### src/rtl/indicator_arbiter.sv
// Three-way owner arbitration of the LED indicator bank: alarm blink over timer chase over mood pass-through.
// All outputs are registered; LED lags OWNER by one clock.
module indicator_arbiter #(
  parameter int unsigned BLINK_TICKS   = 5,
  parameter int unsigned ALARM_TIMEOUT = 600,
  parameter int unsigned TMR_TICKS     = 30
) (
  input  logic       CLK,
  input  logic       RSTN,
  input  logic       TICK,
  input  logic       EN,
  input  logic [2:0] MOOD_LED,
  input  logic       ALARM_REQ,
  input  logic       ALARM_ACK,
  input  logic       TMR_REQ,
  output logic [2:0] LED,
  output logic [1:0] OWNER,
  output logic       ALARM_ACTIVE
);

  typedef enum logic [1:0] {
    S_IDLE  = 2'd0,
    S_TIMER = 2'd1,
    S_ALARM = 2'd2
  } state_t;

  localparam logic [15:0] BLINK_LAST = 16'(BLINK_TICKS - 1);
  localparam logic [15:0] TO_LIMIT   = 16'(ALARM_TIMEOUT);
  localparam logic [15:0] TMR_LIMIT  = 16'(TMR_TICKS);

  state_t      state_q, state_d;
  logic [2:0]  led_q, led_d;
  logic        alarm_active_q, alarm_active_d;
  logic        tmr_pending_q, tmr_pending_d;
  logic        alarm_hist_q, alarm_hist_d;
  logic [15:0] blink_cnt_q, blink_cnt_d;
  logic        blink_on_q, blink_on_d;
  logic [15:0] to_cnt_q, to_cnt_d;
  logic [15:0] tmr_cnt_q, tmr_cnt_d;
  logic [1:0]  chase_idx_q, chase_idx_d;

  logic        alarm_edge;
  logic        pend_any;
  logic        alarm_exit;

  always_comb begin
    state_d        = state_q;
    tmr_pending_d  = tmr_pending_q;
    alarm_hist_d   = ALARM_REQ;
    blink_cnt_d    = blink_cnt_q;
    blink_on_d     = blink_on_q;
    to_cnt_d       = to_cnt_q;
    tmr_cnt_d      = tmr_cnt_q;
    chase_idx_d    = chase_idx_q;
    alarm_edge     = ALARM_REQ & ~alarm_hist_q;
    pend_any       = tmr_pending_q | TMR_REQ;
    alarm_exit     = ALARM_ACK | (TICK && (to_cnt_q + 16'd1 == TO_LIMIT));

    unique case (state_q)
      S_IDLE: begin
        if (alarm_edge) begin
          state_d       = S_ALARM;
          blink_on_d    = 1'b1;
          blink_cnt_d   = '0;
          to_cnt_d      = '0;
          tmr_pending_d = pend_any;
        end else if (pend_any) begin
          state_d       = S_TIMER;
          chase_idx_d   = '0;
          tmr_cnt_d     = '0;
          tmr_pending_d = 1'b0;
        end
      end
      S_TIMER: begin
        if (alarm_edge) begin
          // preempted chase is re-run from the start once the alarm releases
          state_d       = S_ALARM;
          blink_on_d    = 1'b1;
          blink_cnt_d   = '0;
          to_cnt_d      = '0;
          tmr_pending_d = 1'b1;
        end else if (TMR_REQ) begin
          chase_idx_d = '0;
          tmr_cnt_d   = '0;
        end else if (TICK) begin
          if (tmr_cnt_q + 16'd1 == TMR_LIMIT) begin
            state_d = S_IDLE;
          end else begin
            tmr_cnt_d   = tmr_cnt_q + 16'd1;
            chase_idx_d = (chase_idx_q == 2'd2) ? 2'd0 : chase_idx_q + 2'd1;
          end
        end
      end
      S_ALARM: begin
        if (alarm_exit) begin
          tmr_pending_d = 1'b0;
          if (pend_any) begin
            state_d     = S_TIMER;
            chase_idx_d = '0;
            tmr_cnt_d   = '0;
          end else begin
            state_d = S_IDLE;
          end
        end else begin
          tmr_pending_d = pend_any;
          if (TICK) begin
            to_cnt_d = to_cnt_q + 16'd1;
            if (blink_cnt_q == BLINK_LAST) begin
              blink_cnt_d = '0;
              blink_on_d  = ~blink_on_q;
            end else begin
              blink_cnt_d = blink_cnt_q + 16'd1;
            end
          end
        end
      end
      default: state_d = S_IDLE;
    endcase
  end

  // LED pattern follows the registered owner, giving the extra pipeline stage to the pin
  always_comb begin
    led_d = '0;
    unique case (state_q)
      S_IDLE:  led_d = EN ? MOOD_LED : 3'b000;
      S_TIMER: begin
        unique case (chase_idx_q)
          2'd0:    led_d = 3'b001;
          2'd1:    led_d = 3'b010;
          default: led_d = 3'b100;
        endcase
      end
      S_ALARM: led_d = blink_on_q ? 3'b111 : 3'b000;
      default: led_d = '0;
    endcase
    alarm_active_d = (state_d == S_ALARM);
  end

  always_ff @(posedge CLK or negedge RSTN) begin
    if (!RSTN) begin
      state_q        <= S_IDLE;
      led_q          <= '0;
      alarm_active_q <= 1'b0;
      tmr_pending_q  <= 1'b0;
      alarm_hist_q   <= 1'b0;
      blink_cnt_q    <= '0;
      blink_on_q     <= 1'b0;
      to_cnt_q       <= '0;
      tmr_cnt_q      <= '0;
      chase_idx_q    <= '0;
    end else begin
      state_q        <= state_d;
      led_q          <= led_d;
      alarm_active_q <= alarm_active_d;
      tmr_pending_q  <= tmr_pending_d;
      alarm_hist_q   <= alarm_hist_d;
      blink_cnt_q    <= blink_cnt_d;
      blink_on_q     <= blink_on_d;
      to_cnt_q       <= to_cnt_d;
      tmr_cnt_q      <= tmr_cnt_d;
      chase_idx_q    <= chase_idx_d;
    end
  end

  assign LED          = led_q;
  assign OWNER        = state_q;
  assign ALARM_ACTIVE = alarm_active_q;

endmodule

### config.mk
export PLATFORM = ihp-sg13g2
export DESIGN_NAME = indicator_arbiter
export DESIGN_NICKNAME = d
export VERILOG_FILES = /design/src/rtl/indicator_arbiter.sv
export SDC_FILE = /design/constraint.sdc
export NUM_CORES = 1
export LEC_CHECK = 0
export BUFFER_PORTS_ARGS = -buffer_cell sg13g2_buf_2
export CELL_PAD_IN_SITES_DETAIL_PLACEMENT = 1
export CELL_PAD_IN_SITES_GLOBAL_PLACEMENT = 1
export CORE_ASPECT_RATIO = 0.8
export CORE_MARGIN = 20
export CORE_UTILIZATION = 45
export CTS_BUF_LIST = sg13g2_buf_8
export CTS_CLUSTER_DIAMETER = 100
export DETAILED_ROUTE_END_ITERATION = 10
export PLACE_DENSITY_LB_ADDON = 0.1
export SYNTH_ARGS = -nofsm -noshare
export SYNTH_HDL_FRONTEND = slang
export SYNTH_SLANG_ARGS = --single-unit
### constraint.sdc
create_clock -name CLK -period 2.05 [get_ports CLK]
set_input_delay 0.41 -clock CLK [delete_from_list [all_inputs] [get_ports CLK]]
set_output_delay 0.41 -clock CLK [all_outputs]
set_load 0.02 [all_outputs]
Word-level counts from Yosys, hierarchy flattened
Index checks and enable logic that the tools add are counted.
{ "totals": {"regBits": 59, "in_bits": 10, "output_inout_bits": 6, "elab_cells": 95} }
{ "classes": {"addsub": 4, "n_eq_ne": 19, "mux": 47, "bitwise_logic": 5, "n_reduce_logical": 10} }
{ "op_table": {"columns": ["cell", "n"], "rows": [
  ["two-way mux 16 bit", 13],
  ["one-hot mux 16 bit (2 select lines)", 2],
  ["adder 16 x 1 -> 16 bit (second input constant)", 3],
  ["one-hot mux 16 bit (3 select lines)", 1],
  ["two-way mux 2 bit", 15],
  ["equality test 16 x 10 -> 1 bit (second input constant)", 1],
  ["equality test 16 x 3 -> 1 bit (second input constant)", 1],
  ["equality test 16 x 5 -> 1 bit (second input constant)", 1],
  ["!= test 2 bit (second input constant)", 7],
  ["one-hot mux 2 bit (3 select lines)", 2],
  ["!= test 3 bit (second input constant)", 3],
  ["one-hot mux 3 bit (3 select lines)", 1],
  ["two-way mux 1 bit", 8],
  ["equality test 2 bit (second input constant)", 3],
  ["two-way mux 3 bit", 2],
  ["one-hot mux 3 bit (2 select lines)", 1],
  ["AND reduction 6 bit", 1],
  ["AND reduction 5 bit", 1],
  ["equality test 2 x 1 -> 1 bit (second input constant)", 2],
  ["logical NOT 2 bit", 2],
  ["AND reduction 4 bit", 1],
  ["one-hot mux 1 bit (3 select lines)", 1],
  ["AND reduction 3 bit", 1],
  ["nonzero test 3 bit", 1],
  ["9 further kinds", 11]
]} }

Depth between registers and ports, before layout
Gate-level depths: netlist of the first run.
{ "logic_depth": {"word_depth": 8, "mapped_depth": 10, "depth_no_buf": 7} }

Worst setup path before layout of the first run
No wires, ideal clock.
{ "synth_path": {"kind": "reg-to-reg", "start": "reg tmr_cnt_q[5]", "end": "reg tmr_cnt_q[10]", "setup_time_ps": 122, "t_arrival_ps": 1419, "t_required_ps": 1928, "path_slack_ps": 509, "stages_incl_launch_ff": 10, "path_buffers": 2, "period_less_slack_ps": 1541, "path_cell_list": "dfrbpq_1 > nand4_1 > nor4_2 > a21oi_2 > or4_1 > o21ai_1 > or2_1 > buf_8 > buf_16 > o21ai_1"} }
{ "synth_via": {"elab_chain_len": 6, "elab_cells_between_ends": 9, "classes_between": "add/sub (1); eq/ne (2); mux (5); reduce/logical (1)"} }
{ "synth_lines": {"columns": ["element", "line_no", "rtl"], "rows": [
  ["start, declared", "39", "logic [15:0] tmr_cnt_q, tmr_cnt_d;"],
  ["start signal, assigned", "160", "tmr_cnt_q <= tmr_cnt_d;"],
  ["adder 16 x 1 -> 16 bit (*)", "86, 89", null],
  ["branches (longest 5 deep; another with equality test 16 x 5 -> 1 bit)", null, null]
]} }
Every way passes the cells marked *. The select of a mux whose other input is x is not followed.
A chain may end at the register's enable or synchronous reset.

==> metrics, run 1 <==
Final Non-Filler Cells=465; most common cell after layout, fill and taps aside=o21ai_1; Leak=362 nW; H-tree depth=4; WP data arrival=1.90 ns; critical path peak fanout=8; #FFs+latches synth=58; Critical Path RT=2.14 ns; I/O pin total=16; Syn-to-layout area delta=11.4%; # setup viols final=0; RSZ-0062 raised after global routing=no; clk sinks=58; largest net degree at the start of global routing=17; vias in the first global route=3,310; Hold/Removal Path Class=in2reg; via/cell ratio=6.67; antenna violations before repair=0; Port-buffer cells=15; # hold bufs at CTS=0; syn avg cell area=15.0 sq um; most used cell, CP=buf_1; status=complete, but fails checks; CTS buffer count=17; top cells by area, synth=dfrbpq_1 47%, o21ai_1 11%, nand2_1 5.0%, nor2_1 3.8%, a21oi_1 3.7%; Root Driver=buf_8; vias=3,100; Clk pin slew, worst setup/hold paths=0.03 ns; post_cts resized=0; relative slew slack=85.8%; Row Count=26; Final GP Congestion=0.488; Total GRT Usage=7.41%; total gr overflow=0; DR WL Metal4=204 microns; CP Launch Type=register; min Tclk post-route=1.81 ns; Metal2 wire length=6370 microns; layout cell share with drive strength beyond 1=9.03%; Initial DRC Count=175; starting density of the core=47.7%; violated checks=fanout limit; hold path depth=1; Mapped Cells=406; Synth top area share=46.8%; r2r setup slk=0.24 ns; post-route ant nets=0; skew final=0.0121 ns; Tightest Pin Transition=0.355 ns; antenna fix cells=0; slowest cell delay on critical path=0.21 ns; Mapped Area=6070 sq um; Hold Fails Final Rpt=0; placed insts=442; Tap Count=0; Pwr Density=441 nW/um^2; setup TNS=0 ns; slowest CP cell=buf_1; critical path type=reg2reg; maximum clock path buffer count=2; max-cap viol count=0; final-stage net count=471; height of the die=144 microns; DRC Markers=0; fillcell total=873; Final Total Pwr=2.98 mW; Pre-antenna DRT Iters=4; worst-path cell chain=buf_1, buf_1, nand2b_1, a21oi_1, a221oi_1, and3_1, o21ai_1, or2_1, buf_1, o21ai_1; routed wl Metal3=5920 microns; die area=24,400 sq um; most frequent cells in the layout=71 x o21ai_1, 58 x dfrbpq_1, 42 x nand2_1; register area share after synthesis=46.8%; Post-CTS Setup Bufs=0; Syn Nets=416; WL/cell=26.9 microns; crit share post-route=88.3%; largest area contributor in the netlist=dfrbpq_1; maximum clock rate=553 MHz; Main synth FF type=dfrbpq_1; synth warn=1; Hold Crit Start=ALARM_REQ; Max VDD drop=3.47 mV; WL final=12,500 microns; Reg2Reg Depth=10; max-fanout violation count=1; post-detail-place hpwl=9230 microns; hold endpoint=alarm_hist_q; Final Max Tran Viols=0; first-pass GRT wire length=20,500 microns; Worst setup EP type=register; CTS tree=built; Hold Slack=0.274 ns; endpoint of the worst-slack reg-to-reg timing path=tmr_cnt_q[3]; FF-to-FF Start=ALARM_ACTIVE; Core ar.=12,700 sq um; width of the die=170 microns; worst-skew pair later-pin latency=0.23 ns; unique cell type count in the Yosys netlist=29
## logic make-up (layout without fill, tap and decap cells)
kind of cell           after synthesis  in the layout  synth area share, %
buffers and inverters               30             89                 4.39
muxes                                2              2                0.598
DFF                                 58             58                 46.8
AOI/OAI and AO/OA                  118            118                 18.8
and+or+nand+nor                    198            198                 29.4
## per-stage QoR
step	util, %	instance area, sq um	setup WS (ns)
floorplan	-	6070	0.509
global placement	49.7	6330	0.311
detailed placement	49.7	6330	0.266
CTS	53.1	6760	0.261
global route	53.1	6760	0.113
finish	53.1	6760	0.240
## sequential cells by signal (all words and copies together), names as in the netlist
signal and cells:
blink_on_q 1, OWNER 1, LED 3, tmr_pending_q 1, tmr_cnt_q 16, ALARM_ACTIVE 1
chase_idx_q 2, to_cnt_q 16, blink_cnt_q 16, alarm_hist_q 1
## power breakdown
group          internal (mW)  switching (mW)
clock network          0.610           0.350
logic                  0.112           0.192
registers               1.65          0.0612
## critical path, delay by kind of cell, from the launching register on
kind	cells	cell delay, ns
buf+inv	3	0.55
compound gates	4	0.50
simple gates	3	0.45
flops	1	0.17
## cells in the mapped netlist, types with 2 or more instances
| cell type | n |
|---|---|
| mux2_1 | 2 |
| a21o_1 | 13 |
| nand2_1 | 42 |
| nand2b_1 | 17 |
| o21ai_1 | 71 |
| nor4_1 | 10 |
| nand3_1 | 21 |
| nand4_1 | 9 |
| or3_2 | 2 |
| nor3_1 | 25 |
| and4_1 | 2 |
| and3_1 | 3 |
| and2_1 | 6 |
| nor2b_1 | 11 |
| or2_1 | 6 |
| buf_1 | 15 |
| dfrbpq_1 | 58 |
| nor2_1 | 32 |
| nand3b_1 | 7 |
| inv_1 | 12 |
| or4_1 | 3 |
| a21oi_1 | 25 |
| a22oi_1 | 7 |
| buf_8 | 2 |
## per-layer routing
layer	GRT usage [%]	share of wire [%]
Metal2	17.6	51
Metal3	12.6	47
Metal4	0	1.6
Metal5	0	0.18
## how the worst max path moves through the flow
stage / endpoint / start / cells after the start / slack (ns)
2_1_floorplan: tmr_cnt_q[10] / tmr_cnt_q[5] / 9 / 0.51
3_3_place_gp: tmr_cnt_q[3] / ALARM_ACTIVE / 10 / 0.31
3_5_place_dp: tmr_cnt_q[3] / ALARM_ACTIVE / 10 / 0.27
4_1_cts: tmr_cnt_q[3] / ALARM_ACTIVE / 10 / 0.26
5_1_grt: tmr_cnt_q[3] / ALARM_ACTIVE / 10 / 0.11
6_report: tmr_cnt_q[3] / ALARM_ACTIVE / 10 / 0.24
## cell type report
| type | count | area (sq um) | share of cell area (%) |
|---|---|---|---|
| Multi-Input combinational cell | 318 | 2960 | 43.8 |
| Sequential cell | 58 | 2840 | 42.0 |
| Timing Repair Buffer | 54 | 459 | 6.79 |
| Clock buffer | 17 | 401 | 5.93 |
| Inverter | 12 | 65.3 | 0.966 |
| Clock inverter | 6 | 32.7 | 0.483 |
Note: power is estimated with default switching activity, not from simulation.
==> run 2, diff against run 1 <==
--- a/config.mk
+++ b/config.mk
@@ -8,8 +8,8 @@
 export BUFFER_PORTS_ARGS = -buffer_cell sg13g2_buf_2
 export CELL_PAD_IN_SITES_DETAIL_PLACEMENT = 1
 export CELL_PAD_IN_SITES_GLOBAL_PLACEMENT = 1
-export CORE_ASPECT_RATIO = 0.8
-export CORE_MARGIN = 20
+export CORE_ASPECT_RATIO = 1.1
+export CORE_MARGIN = 25
 export CORE_UTILIZATION = 45
 export CTS_BUF_LIST = sg13g2_buf_8
 export CTS_CLUSTER_DIAMETER = 100
==> metrics, run 2 (same netlist as run 1, synthesis figures left out) <==
status=complete, but fails checks; violated checks=fanout limit; Tightest Pin Transition=0.401 ns (+0.0460 ns); die area=27,600 sq um (+13%); Worst setup EP type=register; Pre-antenna DRT Iters=4 (unchanged); CP Launch Type=register; min setup slack post-route=0.269 ns (+0.0290 ns); # hold bufs at CTS=0 (unchanged); Syn-to-layout area delta=10.6%; Post-CTS Setup Bufs=0 (unchanged); register area=2840 sq um (unchanged); vias=3,059 (-1.3%); post-route ant nets=0 (unchanged); clk sinks=58 (unchanged); post_cts resized=0 (unchanged); H-tree depth=4 (unchanged); Initial DRC Count=145 (-17%); Max VDD drop=4.42 mV (+27%); Clk pin slew, worst setup/hold paths=0.03 ns (about the same); Hold/Removal Path Class=in2reg; CTS tree=built; largest net degree at the start of global routing=17 (unchanged); layout cell share with drive strength beyond 1=8.01% (-1.0 points); Port-buffer cells=15 (unchanged); RSZ-0062 raised after global routing=no; height of the die=172 microns (+19%); vias in the first global route=3,241 (-2.1%); Leak=370 nW (+2.2%); first-pass GRT wire length=19,800 microns (-3.3%); skew final=0.00345 ns (-0.00862 ns); Tap Count=0 (unchanged); most common cell after layout, fill and taps aside=o21ai_1; relative slew slack=84.0% (-1.8 points); I/O pin total=16 (unchanged); Root Driver=buf_8; final-stage net count=468 (-0.64%); antenna fix cells=0 (unchanged); fillcell total=892 (+2.2%); Pwr Density=440 nW/um^2 (-0.23%); Core ar.=12,900 sq um (+1.1%); total gr overflow=0 (unchanged); Hold Fails Final Rpt=0 (unchanged); top flop regs=blink_cnt_q: 16 flops, tmr_cnt_q: 16 flops, to_cnt_q: 16 flops; Final Max Tran Viols=0 (unchanged); WL final=11,500 microns (-8.0%); critical path type=reg2reg; multi-input logic area=2960 sq um (unchanged); Setup WS pre-CTS=0.190 ns (-0.0754 ns); width of the die=161 microns (-5.4%); maximum clock path buffer count=2 (unchanged); max-fanout violation count=1 (unchanged); post-detail-place hpwl=8780 microns (-4.9%); crit share post-route=86.9% (-1.4 points); worst-skew pair later-pin latency=0.22 ns (about the same); Row Count=31 (+19%); min Tclk post-route=1.78 ns (-0.0290 ns); WP data arrival=1.88 ns (-0.02 ns); Final GP Congestion=0.456 (-6.6%); DRC Markers=0 (unchanged); Final Total Pwr=2.95 mW (-0.90%); setup TNS=0 ns (unchanged); CTS buffer count=17 (unchanged); max-cap viol count=0 (unchanged); # setup viols final=0 (unchanged); starting density of the core=47.1% (-0.53 points); maximum clock rate=561 MHz (+1.6%); critical path peak fanout=8 (unchanged); WL/cell=24.9 microns (-7.4%); Critical Path RT=2.15 ns (about the same); antenna violations before repair=0 (unchanged); Total GRT Usage=6.18% (-1.2 points); most frequent cells in the layout=71 x o21ai_1, 58 x dfrbpq_1, 42 x nand2_1; via/cell ratio=6.62 (-0.68%)
[run 2: metal layers]
metal | GRT usage (%) | up-vias | wire length, microns
Metal3 | 8.74 | 31 | 4540
Metal4 | 0.0334 | 0 | 203
Metal2 | 17.0 | 1414 | 6770
Metal5 | 0 | - | 0
Metal1 | - | 1614 | -
[run 2: final timing paths]
path                                startpoint             end  slack (ns)  depth (start not counted)
worst max-delay path              tmr_cnt_q[5]    tmr_cnt_q[7]        0.27                          8
worst min-delay path                 ALARM_REQ    alarm_hist_q        0.28                          1
worst max register to register    tmr_cnt_q[5]    tmr_cnt_q[7]        0.27                          8
worst min register to register  chase_idx_q[0]  chase_idx_q[0]        0.30                          2
max in group asynchronous                 RSTN    tmr_cnt_q[3]        1.13                          3
min in group asynchronous                 RSTN    tmr_cnt_q[9]        0.40                          1
[run 2: metrics by stage]
step / utilization, % / cells / cell area, sq um / hold slack (ns)
floorplan: - / 406 / 6070 / 0.270
global placement: 48.7 / 437 / 6270 / 0.286
detailed placement: 48.7 / 437 / 6270 / 0.292
CTS: 52.0 / 460 / 6700 / 0.269
global route: 52.2 / 462 / 6720 / 0.261
finish: 52.2 / 462 / 6720 / 0.282
[run 2: critical path, cell delays in order, from the launching register on]
cell and delay, ns:
dfrbpq_1 0.26, nand4_1 0.33, nor2_1 0.22, a22oi_1 0.13
or4_1 0.20, o21ai_1 0.09, or2_1 0.13, buf_1 0.18
o21ai_1 0.11
[run 2: cell type report]
cell class / count / area share (%)
multi-input cells: 318 / 44.1
flip-flops and latches: 58 / 42.3
repair buffers: 51 / 6.16
clock buffers: 17 / 5.97
inverters: 12 / 0.972
clock inverters: 6 / 0.486
[run 2: report_power, final]
part	switching, mW	total (mW)	internal, mW
Combinational	0.181	0.292	0.111
Clock	0.332	0.942	0.610
Sequential	0.0644	1.72	1.65
==> run 3, diff against run 2 <==
--- a/config.mk
+++ b/config.mk
@@ -5,6 +5,7 @@
 export SDC_FILE = /design/constraint.sdc
 export NUM_CORES = 1
 export LEC_CHECK = 0
+export ABC_AREA = 1
 export BUFFER_PORTS_ARGS = -buffer_cell sg13g2_buf_2
 export CELL_PAD_IN_SITES_DETAIL_PLACEMENT = 1
 export CELL_PAD_IN_SITES_GLOBAL_PLACEMENT = 1
==> metrics, run 3 <==
layout cell share with drive strength beyond 1=31.8% (+24 points); Clk pin slew, worst setup/hold paths=0.03 ns (about the same); Pre-antenna DRT Iters=4 (unchanged); Initial DRC Count=111 (-23%); critical path type=reg2reg; worst-path cell chain=nand3_1, nor3_2, nand4_1, nor3_2, nand3_1, nor2_2, nand2_2, nand2b_2, nand2_2, nand3_1, nand2_2, a21oi_2, nand2_2, buf_8, nand2_2, nand2_2; CTS buffer count=17 (unchanged); antenna violations before repair=0 (unchanged); min Tclk post-route=2.02 ns (+0.237 ns); count leader, synth=nand2_1; Syn-to-layout area delta=18.8%; vias in the first global route=3,388 (+4.5%); Worst setup EP type=register; clk sinks=58 (unchanged); CTS tree=built; Metal2 wire length=8200 microns (+21%); top cells by area, synth=dfrbpq_1 42%, nand2_2 9.5%, nand2_1 8.2%, nand3_1 6.8%, buf_16 5.3%; setup TNS=0 ns (unchanged); Syn Nets=482 (+16%); I/O pin total=16 (unchanged); Port-buffer cells=15 (unchanged); antenna fix cells=0 (unchanged); slowest cell delay on critical path=0.19 ns (-0.14 ns); relative slew slack=88.9% (+4.9 points); synth warn=1 (unchanged); max-cap viol count=0 (unchanged); die area=30,000 sq um (+8.8%); Main synth FF type=dfrbpq_1; placed inst area=7020 sq um (+12%); Final Max Tran Viols=0 (unchanged); most common cell after layout, fill and taps aside=nand2_2; synth cell count leaders=77 x nand2_1, 60 x nand2_2, 58 x dfrbpq_1; maximum clock path buffer count=2 (unchanged); WP data arrival=2.13 ns (+0.25 ns); routed wl Metal3=5050 microns (+11%); Metal2 Use GR=16.8% (-0.25 points); delay-heaviest family, CP=simple AND/OR/NAND/NOR gates; Tightest Pin Transition=0.278 ns (-0.123 ns); slowest CP cell=nand4_1; total gr overflow=0 (unchanged); Final Non-Filler Cells=566 (+23%); Mapped Cells=472 (+16%); final-stage net count=572 (+22%); H-tree depth=4 (unchanged); Synth top area share=41.5% (-5.3 points); fillcell total=1,010 (+13%); height of the die=179 microns (+4.4%); unique cell type count in the Yosys netlist=32 (+10%); most used cell, CP=nand2_2; max-fanout violation count=1 (unchanged); RSZ-0062 raised after global routing=yes; skew final=0.00442 ns (+0.000970 ns); Leak=399 nW (+7.7%); top flop regs=blink_cnt_q: 16 flops, tmr_cnt_q: 16 flops, to_cnt_q: 16 flops; first-pass GRT wire length=20,800 microns (+4.9%); Row Count=33 (+6.5%); Hold Fails Final Rpt=0 (unchanged); WL final=13,400 microns (+16%); maximum clock rate=495 MHz (-12%); width of the die=168 microns (+4.2%); Metal3 usage=8.52% (-0.22 points); Hold Slack=0.280 ns (-0.00232 ns); register area share after synthesis=41.5% (-5.3 points); largest net degree at the start of global routing=17 (unchanged); most frequent cells in the layout=85 x nand2_2, 53 x inv_1, 52 x nand2_1; violated checks=fanout limit; via/cell ratio=5.83 (-12%); Tap Count=0 (unchanged); Metal4 Use GR=0% (-0.033 points); Hold/Removal Path Class=in2reg; DR WL Metal4=151 microns (-26%); WL/cell=23.7 microns (-5.0%); Final Total Pwr=3.57 mW (+21%); # hold bufs at CTS=0 (unchanged); Final GP Congestion=0.482 (+5.7%); Core ar.=14,600 sq um (+13%); post-route ant nets=0 (unchanged); largest area contributor in the netlist=dfrbpq_1; Critical Path RT=2.16 ns (about the same); Mapped Area=6840 sq um (+13%); starting density of the core=46.8% (-0.31 points); crit share post-route=98.5% (+12 points); status=complete, but fails checks; Pwr Density=440 nW/um^2 (about the same); Max VDD drop=6.63 mV (+50%); worst path bufs/invs=1 (unchanged); Total GRT Usage=6.05% (-0.13 points); syn avg cell area=14.5 sq um (-3.1%); post-detail-place hpwl=9400 microns (+7.1%); vias=3,300 (+7.9%); CP Launch Type=register; Root Driver=buf_8; placed insts=520 (+19%); DRC Markers=0 (unchanged); final non-filler cell area=8130 sq um (+21%); GRT busiest layer=Metal2; #FFs+latches synth=58 (unchanged); worst-skew pair later-pin latency=0.23 ns (about the same); critical path peak fanout=8 (unchanged); # setup viols final=0 (unchanged)
-- run 3: cell types whose count changed after synthesis, moves of 9 or more --
cell	previous run	this run
nand2_1	42	77
nand2_2	0	60
a21o_1	13	2
nand3_1	21	51
o21ai_1	71	33
inv_1	12	47
xnor2_1	0	9
a21oi_1	25	11
buf_1	15	5
nor3_1	25	12
-- run 3: cell families after synthesis --
group           synth area share (%)
buf+inv                         11.6
xor+xnor                        2.33
simple gates                    37.9
flops                           41.5
compound gates                  6.58
-- run 3: what timing repair did --
item | in CTS | in global routing
setup buffers | 1 | 23
pin swaps | 2 | 43
setup endpoints to repair | 8 | 53
resized for setup | 3 | 75
-- run 3: layout make-up --
type                       count  area (sq um)  share of cell area (%)
multi-input combinational    345          3340                    41.1
clock buffer                  17           401                    4.93
inverter                      50           278                    3.42
timing repair buffer          90          1220                    15.0
clock inverter                 6          32.7                   0.402
sequential                    58          2850                    35.1
-- run 3: path summary, 6_finish.rpt --
check                               start        endpoint  slack [ns]  depth (start not counted)
min                             ALARM_REQ    alarm_hist_q        0.28                          1
max                          tmr_cnt_q[0]   tmr_cnt_q[14]        0.03                         16
max in group asynchronous            RSTN    to_cnt_q[10]        1.12                          3
min reg2reg                blink_cnt_q[2]  blink_cnt_q[2]        0.29                          2
min in group asynchronous            RSTN   tmr_cnt_q[13]        0.44                          1
max reg2reg                  tmr_cnt_q[0]   tmr_cnt_q[14]        0.03                         16
-- run 3: worst register-to-register path, delay by kind of cell (launching register included) --
kind	cells	stage delay, ns
AOI/OAI and AO/OA	1	0.12
DFF	1	0.18
buffers and inverters	1	0.13
and+or+nand+nor	14	1.47
-- run 3: layer usage --
metal	share of wire, %	up-vias
Metal3	38	20
Metal5	0	-
Metal2	61	1524
Metal4	1.1	0
Metal1	-	1756
-- run 3: per-stage QoR --
step | setup slack [ns] | utilization [%]
floorplan | 0.140 | -
global placement | 0.0699 | 48.1
detailed placement | -0.0359 | 48.1
CTS | 0.000754 | 51.1
global route | -0.178 | 55.6
finish | 0.0315 | 55.6
-- run 3: report_power, final --
| part | internal, mW | switching, mW | total (mW) |
|---|---|---|---|
| logic | 0.414 | 0.461 | 0.875 |
| registers | 1.69 | 0.0456 | 1.73 |
| clock network | 0.610 | 0.355 | 0.966 |
| total | 2.71 | 0.861 | 3.57 |
